Note: the PDK is modified. The flow below ran on IHP SG13G2 with a modified .lib file, in which the cells' delays, pin capacitances and power were randomly rescaled. The results are therefore not those of the original IHP SG13G2. The other PDK files (.lef, .gds, wire RC) are unchanged.

<file path="src/rtl/console_uart_rx.sv">
// Console UART receiver: 16x oversampled 8N1 (or 8E1) deserializer feeding a
// show-ahead byte FIFO, with sticky frame/overrun/parity error flags.
// Optional feature macro: CONSOLE_RX_PARITY_EN selects 8E1 framing with a
// PARITY state; without it framing is 8N1 and parity_err is tied low.
module console_uart_rx #(
  parameter int DIV   = 256,
  parameter int DEPTH = 8
) (
  input  logic                     sysclk,
  input  logic                     sys_rst_n,
  input  logic                     rxd,
  input  logic                     rd_ready,
  input  logic                     err_clr,
  output logic                     rd_valid,
  output logic [7:0]               rd_data,
  output logic [$clog2(DEPTH):0]   fifo_count,
  output logic                     frame_err,
  output logic                     overrun,
  output logic                     parity_err,
  output logic                     rx_active
);

  localparam int          AW     = $clog2(DEPTH);
  localparam logic [15:0] DIV_M1 = 16'(DIV - 1);
  localparam logic [AW:0] FULL   = (AW+1)'(DEPTH);

  typedef enum logic [2:0] {
    S_IDLE,
    S_START,
    S_DATA,
`ifdef CONSOLE_RX_PARITY_EN
    S_PARITY,
`endif
    S_STOP,
    S_BREAK
  } state_e;

  state_e      state_q, state_d;
  logic        rxd_s1_q, rxd_s2_q;
  logic        rxd_s;
  logic [15:0] div_cnt_q, div_cnt_d;
  logic        tick;
  logic [3:0]  sub_q, sub_d;     // ticks since last sample point
  logic [2:0]  bit_q, bit_d;     // data bit index
  logic [7:0]  sh_q, sh_d;       // LSB-first shift register
  logic        push;
  logic        fe_set;

  logic [7:0]  mem_q [DEPTH];
  logic [AW-1:0] wr_ptr_q, rd_ptr_q;
  logic [AW:0] cnt_q, cnt_d;
  logic        pop, full, accept_push, ovr_set;
  logic        fe_q, ovr_q;

  assign rxd_s = rxd_s2_q;

  // Two-flop synchronizer; idles high so reset never looks like a start bit
  always_ff @(posedge sysclk or negedge sys_rst_n) begin
    if (!sys_rst_n) begin
      rxd_s1_q <= 1'b1;
      rxd_s2_q <= 1'b1;
    end else begin
      rxd_s1_q <= rxd;
      rxd_s2_q <= rxd_s1_q;
    end
  end

  // Oversample divider: held at 0 in IDLE so a start edge restarts it
  assign tick = (div_cnt_q == DIV_M1);
  always_comb begin
    div_cnt_d = div_cnt_q + 16'd1;
    if (state_q == S_IDLE || tick) div_cnt_d = 16'd0;
  end

  // Frame state and datapath registers
  always_ff @(posedge sysclk or negedge sys_rst_n) begin
    if (!sys_rst_n) begin
      state_q   <= S_IDLE;
      div_cnt_q <= 16'd0;
      sub_q     <= 4'd0;
      bit_q     <= 3'd0;
      sh_q      <= 8'h00;
    end else begin
      state_q   <= state_d;
      div_cnt_q <= div_cnt_d;
      sub_q     <= sub_d;
      bit_q     <= bit_d;
      sh_q      <= sh_d;
    end
  end

`ifdef CONSOLE_RX_PARITY_EN
  logic pe_set;
  logic pe_q;
`endif

  // Next-state: start at mid-bit (tick 8), then one sample every 16 ticks
  always_comb begin
    state_d = state_q;
    sub_d   = sub_q;
    bit_d   = bit_q;
    sh_d    = sh_q;
    push    = 1'b0;
    fe_set  = 1'b0;
`ifdef CONSOLE_RX_PARITY_EN
    pe_set  = 1'b0;
`endif
    case (state_q)
      S_IDLE: begin
        if (!rxd_s) begin
          state_d = S_START;
          sub_d   = 4'd0;
        end
      end
      S_START: begin
        if (tick) begin
          if (sub_q == 4'd7) begin
            sub_d   = 4'd0;
            bit_d   = 3'd0;
            state_d = rxd_s ? S_IDLE : S_DATA;
          end else begin
            sub_d = sub_q + 4'd1;
          end
        end
      end
      S_DATA: begin
        if (tick) begin
          if (sub_q == 4'd15) begin
            sh_d  = {rxd_s, sh_q[7:1]};
            sub_d = 4'd0;
            bit_d = bit_q + 3'd1;
            if (bit_q == 3'd7) begin
`ifdef CONSOLE_RX_PARITY_EN
              state_d = S_PARITY;
`else
              state_d = S_STOP;
`endif
            end
          end else begin
            sub_d = sub_q + 4'd1;
          end
        end
      end
`ifdef CONSOLE_RX_PARITY_EN
      S_PARITY: begin
        if (tick) begin
          if (sub_q == 4'd15) begin
            pe_set  = ^{sh_q, rxd_s};
            sub_d   = 4'd0;
            state_d = S_STOP;
          end else begin
            sub_d = sub_q + 4'd1;
          end
        end
      end
`endif
      S_STOP: begin
        if (tick) begin
          if (sub_q == 4'd15) begin
            sub_d = 4'd0;
            if (rxd_s) begin
              push    = 1'b1;
              state_d = S_IDLE;
            end else begin
              fe_set  = 1'b1;
              state_d = S_BREAK;
            end
          end else begin
            sub_d = sub_q + 4'd1;
          end
        end
      end
      S_BREAK: begin
        if (rxd_s) state_d = S_IDLE;
      end
      default: state_d = S_IDLE;
    endcase
  end

  assign rx_active = (state_q != S_IDLE);

  // FIFO control: a push on a full FIFO is accepted only with a same-cycle pop
  assign rd_valid    = (cnt_q != '0);
  assign pop         = rd_valid & rd_ready;
  assign full        = (cnt_q == FULL);
  assign accept_push = push & (~full | pop);
  assign ovr_set     = push & full & ~pop;

  always_comb begin
    cnt_d = cnt_q;
    case ({accept_push, pop})
      2'b10:   cnt_d = cnt_q + 1'b1;
      2'b01:   cnt_d = cnt_q - 1'b1;
      default: cnt_d = cnt_q;
    endcase
  end

  // FIFO pointers and occupancy; pointers wrap naturally at DEPTH
  always_ff @(posedge sysclk or negedge sys_rst_n) begin
    if (!sys_rst_n) begin
      wr_ptr_q <= '0;
      rd_ptr_q <= '0;
      cnt_q    <= '0;
    end else begin
      cnt_q <= cnt_d;
      if (accept_push) wr_ptr_q <= wr_ptr_q + 1'b1;
      if (pop)         rd_ptr_q <= rd_ptr_q + 1'b1;
    end
  end

  // FIFO storage (no reset needed; reads are masked by rd_valid)
  always_ff @(posedge sysclk) begin
    if (accept_push) mem_q[wr_ptr_q] <= sh_q;
  end

  assign rd_data    = rd_valid ? mem_q[rd_ptr_q] : 8'h00;
  assign fifo_count = cnt_q;

  // Sticky error flags; a set event wins over a coincident clear
  always_ff @(posedge sysclk or negedge sys_rst_n) begin
    if (!sys_rst_n) begin
      fe_q  <= 1'b0;
      ovr_q <= 1'b0;
    end else begin
      fe_q  <= fe_set  | (fe_q  & ~err_clr);
      ovr_q <= ovr_set | (ovr_q & ~err_clr);
    end
  end

  assign frame_err = fe_q;
  assign overrun   = ovr_q;

`ifdef CONSOLE_RX_PARITY_EN
  // Sticky parity error flag
  always_ff @(posedge sysclk or negedge sys_rst_n) begin
    if (!sys_rst_n) pe_q <= 1'b0;
    else            pe_q <= pe_set | (pe_q & ~err_clr);
  end
  assign parity_err = pe_q;
`else
  assign parity_err = 1'b0;
`endif

endmodule

</file>
<file path="config.mk">
export PLATFORM = ihp-sg13g2
export DESIGN_NAME = console_uart_rx
export DESIGN_NICKNAME = d
export VERILOG_FILES = /design/src/rtl/console_uart_rx.sv
export SDC_FILE = /design/constraint.sdc
export NUM_CORES = 1
export LEC_CHECK = 0
export ABC_AREA = 1
export BUFFER_PORTS_ARGS = -buffer_cell sg13g2_buf_2
export CAP_MARGIN = 30
export CORE_MARGIN = 20
export CORE_UTILIZATION = 30
export DETAILED_ROUTE_END_ITERATION = 16
export LIB_FILES = /design/modified/sg13g2_stdcell_typ_1p20V_25C.lib
export SYNTH_ARGS = -nofsm -noshare
export SYNTH_HDL_FRONTEND = slang
export SYNTH_SLANG_ARGS = --single-unit
</file>
<file path="constraint.sdc">
create_clock -name sysclk -period 1.65 [get_ports sysclk]
set_input_delay 0.0825 -clock sysclk [delete_from_list [all_inputs] [get_ports sysclk]]
set_output_delay 0.0825 -clock sysclk [all_outputs]
set_load 0.01 [all_outputs]
</file>
<file path="ihp-sg13g2_excerpts/config.mk">
# Excerpt of ihp-sg13g2/config.mk
# A value set with ?= is a default, which the design's own settings replace.
export DONT_USE_CELLS += \
sg13g2_lgcp_1 \
sg13g2_sighold \
sg13g2_slgcp_1 \
sg13g2_dfrbp_2
export CORE_MARGIN ?= 17.5
export PLACE_DENSITY ?= 0.65
export MIN_ROUTING_LAYER    ?= Metal2
export MAX_ROUTING_LAYER    ?= Metal5
</file>
<file path="ihp-sg13g2_excerpts/tech.lef">
# Excerpt of ihp-sg13g2/lef/sg13g2_tech.lef
LAYER Metal2
  TYPE ROUTING ;
  DIRECTION VERTICAL ;
  PITCH 0.48 ;
  WIDTH 0.20 ;
END Metal2
LAYER Metal3
  TYPE ROUTING ;
  DIRECTION HORIZONTAL ;
  PITCH 0.42 ;
  WIDTH 0.20 ;
END Metal3
LAYER Metal4
  TYPE ROUTING ;
  DIRECTION VERTICAL ;
  PITCH 0.48 ;
  WIDTH 0.20 ;
END Metal4
LAYER Metal5
  TYPE ROUTING ;
  DIRECTION HORIZONTAL ;
  PITCH 0.42 ;
  WIDTH 0.20 ;
END Metal5
# Excerpt of ihp-sg13g2/lef/sg13g2_stdcell.lef
SITE CoreSite
  CLASS CORE ;
  SIZE 0.48 BY 3.78 ;
END CoreSite
</file>
<file path="ihp-sg13g2_excerpts/setRC.tcl">
# Excerpt of ihp-sg13g2/setRC.tcl
# Resistance in kohm and capacitance in pF, per um of wire. Final timing uses extracted values instead.
set_layer_rc -layer Metal2 -resistance 2.53519E-03 -capacitance 1.69121E-04
set_layer_rc -layer Metal3 -resistance 1.54329E-03 -capacitance 1.82832E-04
set_layer_rc -layer Metal4 -resistance 6.31424E-04 -capacitance 1.66454E-04
set_layer_rc -layer Metal5 -resistance 6.84051E-04 -capacitance 8.57431E-05
set_wire_rc -signal -resistance 2.07259E-03 -capacitance 1.73072E-04
set_wire_rc -clock -resistance 2.48603E-03 -capacitance 1.44812E-04
</file>
<file path="ihp-sg13g2_excerpts/modified/cells.lib">
/* modified .lib (not the original values) */
/* Excerpt of the modified library that the flow read. Cells: for some kinds of gate, the type with
   the most instances after synthesis. It also covers part of the worst setup path after layout.
   Some of that path's arcs have their delay table, with only the index points near the path's slews
   and loads. Where several tables fit an arc's edges, the slowest sets its delay; tables that set
   no delay on this path are left out. The other tables are samples, cut to their first index
   points. Everything else is left out. */
/* /design/modified/sg13g2_stdcell_typ_1p20V_25C.lib (modified) */
library (sg13g2_stdcell_typ_1p20V_25C) {
  delay_model : table_lookup;
  capacitive_load_unit (1,pf);
  leakage_power_unit : "1pW";
  time_unit : "1ns";
  voltage_unit : "1V";
  nom_voltage : 1.2;
  power_lut_template (POWER_7x7ds1) {
    variable_1 : input_transition_time;
    variable_2 : total_output_net_capacitance;
  }
  lu_table_template (TIMING_DELAY_7x7ds1) {
    variable_1 : input_net_transition;
    variable_2 : total_output_net_capacitance;
  }
  power_lut_template (passive_POWER_7x1ds1) {
    variable_1 : input_transition_time;
  }
  cell (sg13g2_a21o_1) {
    area : 12.7008;
    pin (X) {
      direction : "output";
      function : "((A1*A2)+B1)";
      timing () {
        related_pin : "A1";
        timing_sense : positive_unate;
        timing_type : combinational;
        when : "!B1";
        cell_rise (TIMING_DELAY_7x7ds1) {
          index_1 ("0.0966, 0.174");
          index_2 ("0.001, 0.0234");
          values ( \
            "0.0606544, 0.0974787", \
            "0.0738748, 0.111283" \
          );
        }
      }
    }
    pin (A1) {
      direction : "input";
      capacitance : 0.00271758;
    }
    pin (A2) {
      direction : "input";
      capacitance : 0.00280734;
    }
    pin (B1) {
      direction : "input";
      capacitance : 0.00263163;
    }
  }
  cell (sg13g2_a21oi_1) {
    area : 9.072;
    cell_leakage_power : 52.6594;
    pin (Y) {
      direction : "output";
      function : "!((A1*A2)+B1)";
    }
    pin (A1) {
      direction : "input";
      capacitance : 0.00301392;
    }
    pin (A2) {
      direction : "input";
      capacitance : 0.00304949;
    }
    pin (B1) {
      direction : "input";
      capacitance : 0.00287829;
    }
  }
  cell (sg13g2_and3_1) {
    area : 12.7008;
    cell_leakage_power : 68.9311;
    pin (X) {
      direction : "output";
      function : "(A*B*C)";
      timing () {
        related_pin : "A";
        timing_sense : positive_unate;
        timing_type : combinational;
        cell_rise (TIMING_DELAY_7x7ds1) {
          index_1 ("0.0186, 0.0966");
          index_2 ("0.001, 0.0234, 0.039");
          values ( \
            "0.0746173, 0.137372, 0.173861", \
            "0.101011, 0.164189, 0.200917" \
          );
        }
      }
    }
    pin (A) {
      direction : "input";
      capacitance : 0.00273858;
    }
    pin (B) {
      direction : "input";
      capacitance : 0.00271556;
    }
    pin (C) {
      direction : "input";
      capacitance : 0.00272428;
    }
  }
  cell (sg13g2_buf_1) {
    area : 7.2576;
    cell_leakage_power : 39.7141;
    pin (X) {
      direction : "output";
      function : "A";
      timing () {
        related_pin : "A";
        timing_sense : positive_unate;
        timing_type : combinational;
        cell_rise (TIMING_DELAY_7x7ds1) {
          index_1 ("0.0966, 0.174, 0.3294");
          index_2 ("0.039, 0.0648");
          values ( \
            "0.136941, 0.18793", \
            "0.152184, 0.203258", \
            "0.174792, 0.225636" \
          );
        }
      }
    }
    pin (A) {
      direction : "input";
      capacitance : 0.00217285;
    }
  }
  cell (sg13g2_dfrbpq_1) {
    area : 48.9888;
    cell_leakage_power : 311.415;
    pin (Q) {
      direction : "output";
      function : "IQ";
      timing () {
        related_pin : "CLK";
        timing_sense : non_unate;
        timing_type : rising_edge;
        cell_rise (TIMING_DELAY_7x7ds1) {
          index_1 ("0.0186, 0.0966, 0.174");
          index_2 ("0.039, 0.0648, 0.108");
          values ( \
            "0.209249, 0.266026, 0.360464", \
            "0.239476, 0.29597, 0.390471", \
            "0.25965, 0.316136, 0.410607" \
          );
        }
      }
    }
    pin (CLK) {
      direction : "input";
      capacitance : 0.0025758;
      internal_power () {
        rise_power (passive_POWER_7x1ds1) {
          index_1 ("0.0186, 0.0966, 0.174");
          values ( \
            "0.01889, 0.0182295, 0.0182746" \
          );
        }
      }
    }
    pin (D) {
      direction : "input";
      capacitance : 0.00132025;
    }
    pin (RESET_B) {
      direction : "input";
      capacitance : 0.00473059;
    }
    ff (IQ,IQN) {
      clear : "RESET_B'";
      clocked_on : "CLK";
      next_state : "D";
    }
  }
  cell (sg13g2_inv_1) {
    area : 5.4432;
    cell_leakage_power : 45.9923;
    pin (Y) {
      direction : "output";
      function : "!(A)";
      timing () {
        related_pin : "A";
        timing_sense : negative_unate;
        timing_type : combinational;
        cell_rise (TIMING_DELAY_7x7ds1) {
          index_1 ("0.0186, 0.0966");
          index_2 ("0.0234, 0.039, 0.0648");
          values ( \
            "0.0747093, 0.112761, 0.175573", \
            "0.112094, 0.151661, 0.214677" \
          );
        }
      }
    }
    pin (A) {
      direction : "input";
      capacitance : 0.00389973;
    }
  }
  cell (sg13g2_mux2_1) {
    area : 18.144;
    cell_leakage_power : 155.194;
    pin (X) {
      direction : "output";
      function : "(!S*A0)+(S*A1)";
      timing () {
        related_pin : "A0";
        timing_sense : positive_unate;
        timing_type : combinational;
        cell_rise (TIMING_DELAY_7x7ds1) {
          index_1 ("0.0186, 0.0966");
          index_2 ("0.001, 0.0234, 0.039");
          values ( \
            "0.0653205, 0.123709, 0.160411", \
            "0.0946831, 0.153347, 0.190128" \
          );
        }
      }
    }
    pin (A0) {
      direction : "input";
      capacitance : 0.00364252;
    }
    pin (A1) {
      direction : "input";
      capacitance : 0.00377884;
    }
    pin (S) {
      direction : "input";
      capacitance : 0.00661591;
    }
  }
  cell (sg13g2_nand2_1) {
    area : 7.2576;
    cell_leakage_power : 60.1217;
    pin (Y) {
      direction : "output";
      function : "!(A*B)";
      timing () {
        related_pin : "A";
        timing_sense : negative_unate;
        timing_type : combinational;
        cell_fall (TIMING_DELAY_7x7ds1) {
          index_1 ("0.0186, 0.0966, 0.174");
          index_2 ("0.001, 0.0234");
          values ( \
            "0.0171851, 0.0707609", \
            "0.0301708, 0.0943914", \
            "0.0374904, 0.114683" \
          );
        }
      }
      internal_power () {
        related_pin : "B";
        rise_power (POWER_7x7ds1) {
          index_1 ("0.0186, 0.0966");
          index_2 ("0.001, 0.0234, 0.039");
          values ( \
            "0.00293477, 0.00315674, 0.00311961", \
            "0.00270525, 0.00295194, 0.00295975" \
          );
        }
      }
    }
    pin (A) {
      direction : "input";
      capacitance : 0.00282821;
    }
    pin (B) {
      direction : "input";
      capacitance : 0.00291856;
    }
  }
  cell (sg13g2_nor2_1) {
    area : 7.2576;
    cell_leakage_power : 33.1694;
    pin (Y) {
      direction : "output";
      function : "!(A+B)";
    }
    pin (A) {
      direction : "input";
      capacitance : 0.00361841;
    }
    pin (B) {
      direction : "input";
      capacitance : 0.00347368;
    }
  }
  cell (sg13g2_nor3_1) {
    area : 9.072;
    pin (Y) {
      direction : "output";
      function : "!(A+B+C)";
      timing () {
        related_pin : "B";
        timing_sense : negative_unate;
        timing_type : combinational;
        cell_rise (TIMING_DELAY_7x7ds1) {
          index_1 ("0.0186, 0.0966, 0.174");
          index_2 ("0.001, 0.0234, 0.039");
          values ( \
            "0.0442239, 0.167502, 0.252296", \
            "0.0598194, 0.185314, 0.270336", \
            "0.0697023, 0.201582, 0.286655" \
          );
        }
      }
    }
    pin (A) {
      direction : "input";
      capacitance : 0.00358307;
    }
    pin (B) {
      direction : "input";
      capacitance : 0.00359649;
    }
    pin (C) {
      direction : "input";
      capacitance : 0.00344952;
    }
  }
  cell (sg13g2_o21ai_1) {
    area : 9.072;
    cell_leakage_power : 59.5208;
    pin (Y) {
      direction : "output";
      function : "!((A1+A2)*B1)";
      timing () {
        related_pin : "A1";
        timing_sense : negative_unate;
        timing_type : combinational;
        cell_rise (TIMING_DELAY_7x7ds1) {
          index_1 ("0.0186, 0.0966");
          index_2 ("0.001, 0.0234, 0.039");
          values ( \
            "0.0568153, 0.190083, 0.281336", \
            "0.0810461, 0.217627, 0.309121" \
          );
        }
      }
      internal_power () {
        related_pin : "B1";
        rise_power (POWER_7x7ds1) {
          index_1 ("0.0186, 0.0966");
          index_2 ("0.001, 0.0234");
          values ( \
            "0.00265826, 0.00346437", \
            "0.00241752, 0.00309389" \
          );
        }
      }
    }
    pin (A1) {
      direction : "input";
      capacitance : 0.00374242;
    }
    pin (A2) {
      direction : "input";
      capacitance : 0.00370807;
    }
    pin (B1) {
      direction : "input";
      capacitance : 0.00356269;
    }
  }
  cell (sg13g2_or2_1) {
    area : 9.072;
    cell_leakage_power : 63.1923;
    pin (X) {
      direction : "output";
      function : "(A+B)";
      timing () {
        related_pin : "A";
        timing_sense : positive_unate;
        timing_type : combinational;
        cell_rise (TIMING_DELAY_7x7ds1) {
          index_1 ("0.0186, 0.0966, 0.174");
          index_2 ("0.001, 0.0234");
          values ( \
            "0.0281833, 0.0611705", \
            "0.0467652, 0.080014", \
            "0.0587485, 0.092432" \
          );
        }
      }
    }
    pin (A) {
      direction : "input";
      capacitance : 0.00251812;
    }
    pin (B) {
      direction : "input";
      capacitance : 0.00234306;
    }
  }
  cell (sg13g2_tiehi) {
    area : 7.2576;
    cell_leakage_power : 22.0651;
    pin (L_HI) {
      direction : "output";
      function : "1";
    }
  }
  cell (sg13g2_xnor2_1) {
    area : 14.5152;
    cell_leakage_power : 136.337;
    pin (Y) {
      direction : "output";
      function : "!(A^B)";
      timing () {
        related_pin : "A";
        timing_sense : non_unate;
        timing_type : combinational;
        cell_rise (TIMING_DELAY_7x7ds1) {
          index_1 ("0.0186, 0.0966");
          index_2 ("0.001, 0.0234, 0.039");
          values ( \
            "0.0407971, 0.139811, 0.20726", \
            "0.0614534, 0.163937, 0.231659" \
          );
        }
      }
    }
    pin (A) {
      direction : "input";
      capacitance : 0.00556557;
    }
    pin (B) {
      direction : "input";
      capacitance : 0.00503743;
    }
  }
}
</file>
# results with the modified .lib
# --- After elaboration in Yosys (flattened, before gate mapping) ---
# Memories as Yosys holds them, arrays and structs flattened.
# Cells that the tools add are included.
totals:
  regBits: 48
  ram_bits: 64
  input_bits: 5
  output_inout_bits: 17
  wordCells: 101
  n_memories: 1
mem_list:
  columns: ["name", "depth", "width", "rd", "rd_clocked_by_memory_dff", "wr", "line", "source"]
  rows:
  - ["mem_q", 8, 8, 1, 0, 1, "49", "logic [7:0] mem_q [DEPTH];"]
classes:
  add_sub_neg: 7
  mux: 36
  reduce_logical: 12
  eq_ne: 21
  n_bitwise: 12
ops:
  columns: ["op", "count"]
  rows:
  - ["$mux W3", 14]
  - ["$mux W4", 5]
  - ["$ne A2 B2 Y1 const B", 9]
  - ["$add A16 B1 Y16 const B", 1]
  - ["$eq A16 B8 Y1 const B", 1]
  - ["$mux W16", 1]
  - ["$pmux W3 S5", 1]
  - ["$pmux W4 S3", 1]
  - ["$mux W1", 10]
  - ["$add A3 B1 Y3 const B", 3]
  - ["$reduce_and A9 Y1", 1]
  - ["$add A4 B1 Y4 const B", 2]
  - ["$eq A4 B4 Y1 const B", 2]
  - ["$mux W8", 1]
  - ["$pmux W4 S2", 1]
  - ["$and A1 B1 Y1", 6]
  - ["$eq A3 B2 Y1 const B", 2]
  - ["$eq A3 B3 Y1 const B", 2]
  - ["$pmux W3 S2", 1]
  - ["$reduce_bool A3 Y1", 2]
  - ["$reduce_and A5 Y1", 1]
  - ["$eq A4 B3 Y1 const B", 1]
  - ["$reduce_and A4 Y1", 1]
  - ["$reduce_bool A2 Y1", 2]
  - ["other kinds (13)", 17]

# --- Longest topological paths before layout ---
logic_depth:
  ltp_word: 7
  depth_mapped: 13
  depth_no_buf: 12

# --- Worst setup path after synthesis ---
# OpenSTA, ideal clock, no wires.
synth_timing:
  path_type: "register to register"
  from: "register div_cnt_q[0]"
  to: "memory mem_q[7][6]"
  t_arrival_ps: 861
  path_buffers: 2
  required_time_ps: 1559
  setup_slack_ps: 699
  period_less_slack_ps: 951
  stages_incl_launch_ff: 14
  setup_time_ps: 91
  path_cell_list: "dfrbpq_1 nand3_1 nor2b_2 nand4_1 nor2b_2 nand3_1 nand3b_1 buf_4 nor2b_2 nand2_2 nor2_2 buf_8 nor2_2 a21oi_2"
synth_via:
  elab_chain_cells: 6
synth_lines:
  columns: ["item", "line", "source"]
  rows:
  - ["start, declared", "41", "logic [15:0] div_cnt_q, div_cnt_d;"]
  - ["start signal, assigned", "85", "div_cnt_q <= div_cnt_d;"]
  - ["$eq A16 B8 Y1", "69", "assign tick = (div_cnt_q == DIV_M1);"]
  - ["$mux W1", "158", "if (tick) begin"]
  - ["$mux W1", "108", "case (state_q)"]
  - ["$and A1 B1 Y1", "186", "assign accept_push = push & (~full | pop);"]
  - ["$mux W1", "213", "if (accept_push) mem_q[wr_ptr_q] <= sh_q;"]
  - ["$mux W1 (not written as such)", "213", null]
  - ["end, declared", "49", null]
# No other way between the ends.

# --- Worst setup path after layout ---
layout_timing:
  from: "register rd_ptr_q[0]"
  to: "output rd_data[1]"
layout_via:
  elab_chain_cells: 2
layout_lines:
  columns: ["item", "line", "source"]
  rows:
  - ["start, declared", "50", "logic [AW-1:0] wr_ptr_q, rd_ptr_q;"]
  - ["start signal, assigned", "207", "if (pop) rd_ptr_q <= rd_ptr_q + 1'b1;"]
  - ["$mem_v2 Z8 W8", null, null]
  - ["$mux W8", "216", "assign rd_data = rd_valid ? mem_q[rd_ptr_q] : 8'h00;"]
  - ["end, declared", "15", "output logic [7:0] rd_data,"]
# No other way between the ends.

# --- Use of the excerpt's cells after synthesis ---
synth_cells_by_type:
  columns: ["cell_type", "count", "total_area_um2"]
  rows:
  - ["dfrbpq_1", 112, 5486.7]
  - ["nand2_1", 83, 602.4]
  - ["o21ai_1", 60, 544.3]
  - ["nor2_1", 59, 428.2]
  - ["inv_1", 56, 304.8]
  - ["a21oi_1", 45, 408.2]
  - ["nor3_1", 23, 208.7]
  - ["buf_1", 16, 116.1]
  - ["and3_1", 5, 63.5]
  - ["mux2_1", 4, 72.6]
  - ["xnor2_1", 4, 58.1]
  - ["a21o_1", 2, 25.4]
  - ["or2_1", 1, 9.1]
  - ["tiehi", 1, 7.3]
  - ["other types (17)", 122, 1284.4]
  - ["all cells", 593, 9619.7]

# --- Worst setup path after layout, arc by arc ---
# Extracted parasitics: loads include the wires, and delays are computed at the effective capacitance, not at the whole load.
layout_path_start:
  path_type: "register to output"
  launch_clock_arrival_ns: 0.1953
layout_arcs:
  columns: ["cell_type", "arc", "edge_in_out", "input_wire_delay_ns", "in_slew_ns", "fanout", "load_cap_pF", "arc_delay_ns"]
  rows:
  - ["dfrbpq_1", "CLK to Q", "rise to rise", 0.0000, 0.0196, 8, 0.0461, 0.2245]
  - ["buf_1", "A to X", "rise to rise", 0.0011, 0.1516, 8, 0.0547, 0.1778]
  - ["nand2_1", "A to Y", "rise to fall", 0.0012, 0.1614, 3, 0.0150, 0.0833]
  - ["inv_1", "A to Y", "fall to rise", 0.0001, 0.0680, 8, 0.0537, 0.1726]
  - ["buf_1", "A to X", "rise to rise", 0.0011, 0.1950, 8, 0.0396, 0.1560]
  - ["a21o_1", "A1 to X", "rise to rise", 0.0004, 0.1187, 1, 0.0036, 0.0688]
  - ["a221oi_1", "C1 to Y", "rise to fall", 0.0000, 0.0169, 1, 0.0067, 0.0195]
  - ["nor3_1", "B to Y", "fall to rise", 0.0001, 0.0471, 1, 0.0114, 0.1077]
  - ["buf_2", "A to X", "rise to rise", 0.0003, 0.1092, 1, 0.0123, 0.0816]
layout_path_end:
  t_arrival_ns: 1.2914
  required_time_ns: 1.5675
  setup_slack_ns: 0.2761

# results with the modified .lib
==> impl_metrics.yaml <==
route:
  drt_iter0_markers: 111
  wl_per_cell_um: 22.60
  drc: 0
  vias_per_cell: 5.701
  wl_metal4_um: 348
  route.metal3.wl_mm: 7.373
  vias: 4025
  drt-total-wl_mm: 15.95
  ant_nets: 0
  drt-pass1-iter-count: 4
  wl_metal2_mm: 8.230
hold_path:
  worstHoldPathType: "in2reg"
  whs_endpoint: "frame_err$_DFF_PN0_"
  whs_path_depth: 3
  hold_start: "err_clr"
synthesis:
  synth-xor-area-share_pct: 0.7545
  yosys.area.top_type: "dfrbpq_1"
  synth_seq_cells: 112
  syn-cell-area_um2: 9620
  synth.avg_cell_area_um2: 16.22
  synth_cell_types: 31
  yosysTopAreaCellShare_pct: 57.04
  synthMuxAreaShare_pct: 0.7545
  synth_comb_area_leader: "simple AND/OR/NAND/NOR gates"
  syn_inst: 593
  yosys-top-cells-area: "dfrbpq_1 (57%), nand2_1 (6.3%), o21ai_1 (5.7%)"
  yosys_warnings: 1
  synthSimpleGateAreaFrac_pct: 23.14
  synth_ff_type: "dfrbpq_1"
  synth_compound_area_share_pct: 12.05
  synth.most_common_cell: "dfrbpq_1"
  netlist_top_cells_count: "dfrbpq_1 (112), nand2_1 (83), o21ai_1 (60), nor2_1 (59), inv_1 (56)"
  ys_seq_area_share_pct: 57.04
place:
  io_buffers: 20
  dp_hpwl_mm: 12.15
  gp_congestion: 0.4868
  placed_cells: 688
  dp_slack_ns: 0.4597
clock_tree:
  max-clock-path-buffers: 2
  cts.sinks: 112
  insertion_delay_ns: 0.20
  cts_tree: "built"
  htreeDepth: 4
  numCtsBuffers: 17
  cts_resized: 0
  clkTransAtPathRegs_ns: 0.02
  cts-root-buf: "buf_8"
global_route:
  grt_max_degree: 17
  grt_pass1_wl_mm: 25.78
  grt_pass1_vias: 4150
  antenna_found_initial: 0
  grt_use_total_pct: 4.635
  grt_overflow: 0
setup_path:
  cp.depth: 8
  cpPeakStageDelay_ns: 0.22
  endpoint_kind: "output port"
  cp.required_ns: 1.57
  slowest_stage: "dfrbpq_1"
  crit_path_frequent_cell: "buf_1"
  cp-start-kind: "register"
  arrival_ns: 1.29
  path_delay_family: "buffers and inverters"
  critPathBufInv: 4
  crit_type: "reg2out"
  reg2reg_slack_ns: 0.45
  r2r_start: "div_cnt_q[0]$_DFF_PN0_"
  worstPathMaxFanout: 8
  worstPathCellList: "buf_1 > nand2_1 > inv_1 > buf_1 > a21o_1 > a221oi_1 > nor3_1 > buf_2"
  r2r-end: "mem_q[1][5]$_DFFE_PP_"
  reg2regPathDepth: 11
timing:
  drv_fanout: 1
  holdWs_ns: 0.02279
  fin_crit_ns: 1.374
  tns_ns: 0
  finalWorstSetupSlack_ns: 0.2761
  finalSetupViolCount: 0
  skew_ns: 0.004108
  worstMarginPinSlew_ns: 0.1950
  fmax_mhz: 727.9
  post-route-period-util_pct: 83.27
  rsz0062_at_grt: "false"
  timing.final.hold_violations: 0
  relSlewSlack_pct: 92.22
  drv_slew: 0
cells_and_area:
  fin_nets: 713
  syn_to_final_growth_pct: 14.62
  antenna_cells: 0
  layout-drive-gt1-share_pct: 8.074
  stdcell_count: 706
floorplan:
  chipWidth_um: 219.1
  die_area_um2: 47990
  die_height_um: 219.1
  core_area_um2: 31050
  rows: 46
  tap-cell-count: 0
  ios: 22
  start_util_pct: 30.98
status:
  violations: "max-fanout violations"
  status: "finished, violations left"
pwr:
  p_sw_share_pct: 10.32
  vdd_drop_max_uv: 10880
  p_switching_mw: 1.046
  p_int_mw: 9.089
  pwr-share-seq_pct: 64.6
  clock_power_share_pct: 30.6
  pwr-share-comb_pct: 4.8
  p_per_area_nw_per_um2: 919.2
  p_leak_nw: 514.2
flow_run:
  maxCapViolations: 0
-- metrics by stage --
step	total power [mW]	area [µm²]	util, %
floorplan	6.960	10080	-
CTS	10.18	11030	35.51
finish	10.14	11030	35.51
global route	10.34	11030	35.51
detailed placement	7.066	10260	33.05
global placement	7.062	10260	33.05
-- cells by family after synthesis --
family | count (synthesis)
and+or+nand+nor | 266
AOI/OAI and AO/OA | 121
DFF | 112
buffers and inverters | 83
xor gates and xnor gates | 5
muxes | 4
other | 2
-- cell type report --
cell class	instances	area, µm²
sequential	112	5487
inverter	56	304.8
fill	1985	20020
multi-input combinational	396	3531
tie	65	471.7
timing repair buffer	60	482.6
clock buffer	17	749.3
-- layout by cell type, fill, tap and decap left out, types with 5 or more instances in the layout --
master	count
a21oi_1	45
a22oi_1	6
and3_1	5
buf_1	38
buf_16	16
buf_2	21
dfrbpq_1	112
inv_1	56
nand2_1	83
nand2_2	5
nand2b_1	28
nand3_1	31
nor2_1	59
nor2_2	7
nor2b_1	11
nor3_1	23
nor4_1	5
o21ai_1	60
tiehi	64
-- worst max-delay path by stage --
stage | from | endpoint
6_report | rd_ptr_q[0]$_DFFE_PN0P_ | rd_data[1]
5_1_grt | rd_ptr_q[0]$_DFFE_PN0P_ | rd_data[1]
4_1_cts | rd_ptr_q[0]$_DFFE_PN0P_ | rd_data[1]
3_3_place_gp | rd_ptr_q[0]$_DFFE_PN0P_ | rd_data[1]
2_1_floorplan | div_cnt_q[0]$_DFF_PN0_ | mem_q[7][6]$_DFFE_PP_
3_5_place_dp | rd_ptr_q[0]$_DFFE_PN0P_ | rd_data[1]
-- sequential cells by signal (all words and copies together) (netlist names), 3 cells and up --
signal and count:
wr_ptr_q 3, sub_q 4, div_cnt_q 16, sh_q 8, mem_q 64, state_q 3
fifo_count 4, rd_ptr_q 3, bit_q 3
-- repair_timing --
| action | 4_1_cts | 5_1_grt |
|---|---|---|
| hold endpoints to repair | 1 | 0 |
| setup buffers | 0 | 0 |
| hold buffers | 1 | 0 |
-- worst register-to-register path, stage by stage, from the launching register on --
cell	delay, ns
dfrbpq_1	0.16
nand3_1	0.06
nor2b_2	0.05
nand4_1	0.09
nor2b_2	0.08
nand3_1	0.07
nand3b_1	0.15
nor2b_2	0.09
nand2_2	0.06
buf_1	0.10
buf_1	0.11
o21ai_1	0.09
-- power by group through the flow --
stage               Clock (mW)  Combinational [mW]  Sequential, mW
floorplan                    0               0.389            6.57
global route              3.24               0.544            6.55
detailed placement           0               0.476            6.59
CTS                       3.14               0.484            6.55
finish                    3.10               0.483            6.55
global placement             0               0.476            6.59
-- routing by layer --
layer   vias to the layer above  global-route usage (%)  part of all wire (%)
Metal3                       59                   7.927                    46
Metal1                     2203                       -                     -
Metal2                     1761                   10.92                    52
Metal4                        2                       0                   2.2
Metal5                        -                       0                 0.013
No activity file was read; power rests on OpenSTA's default activity.
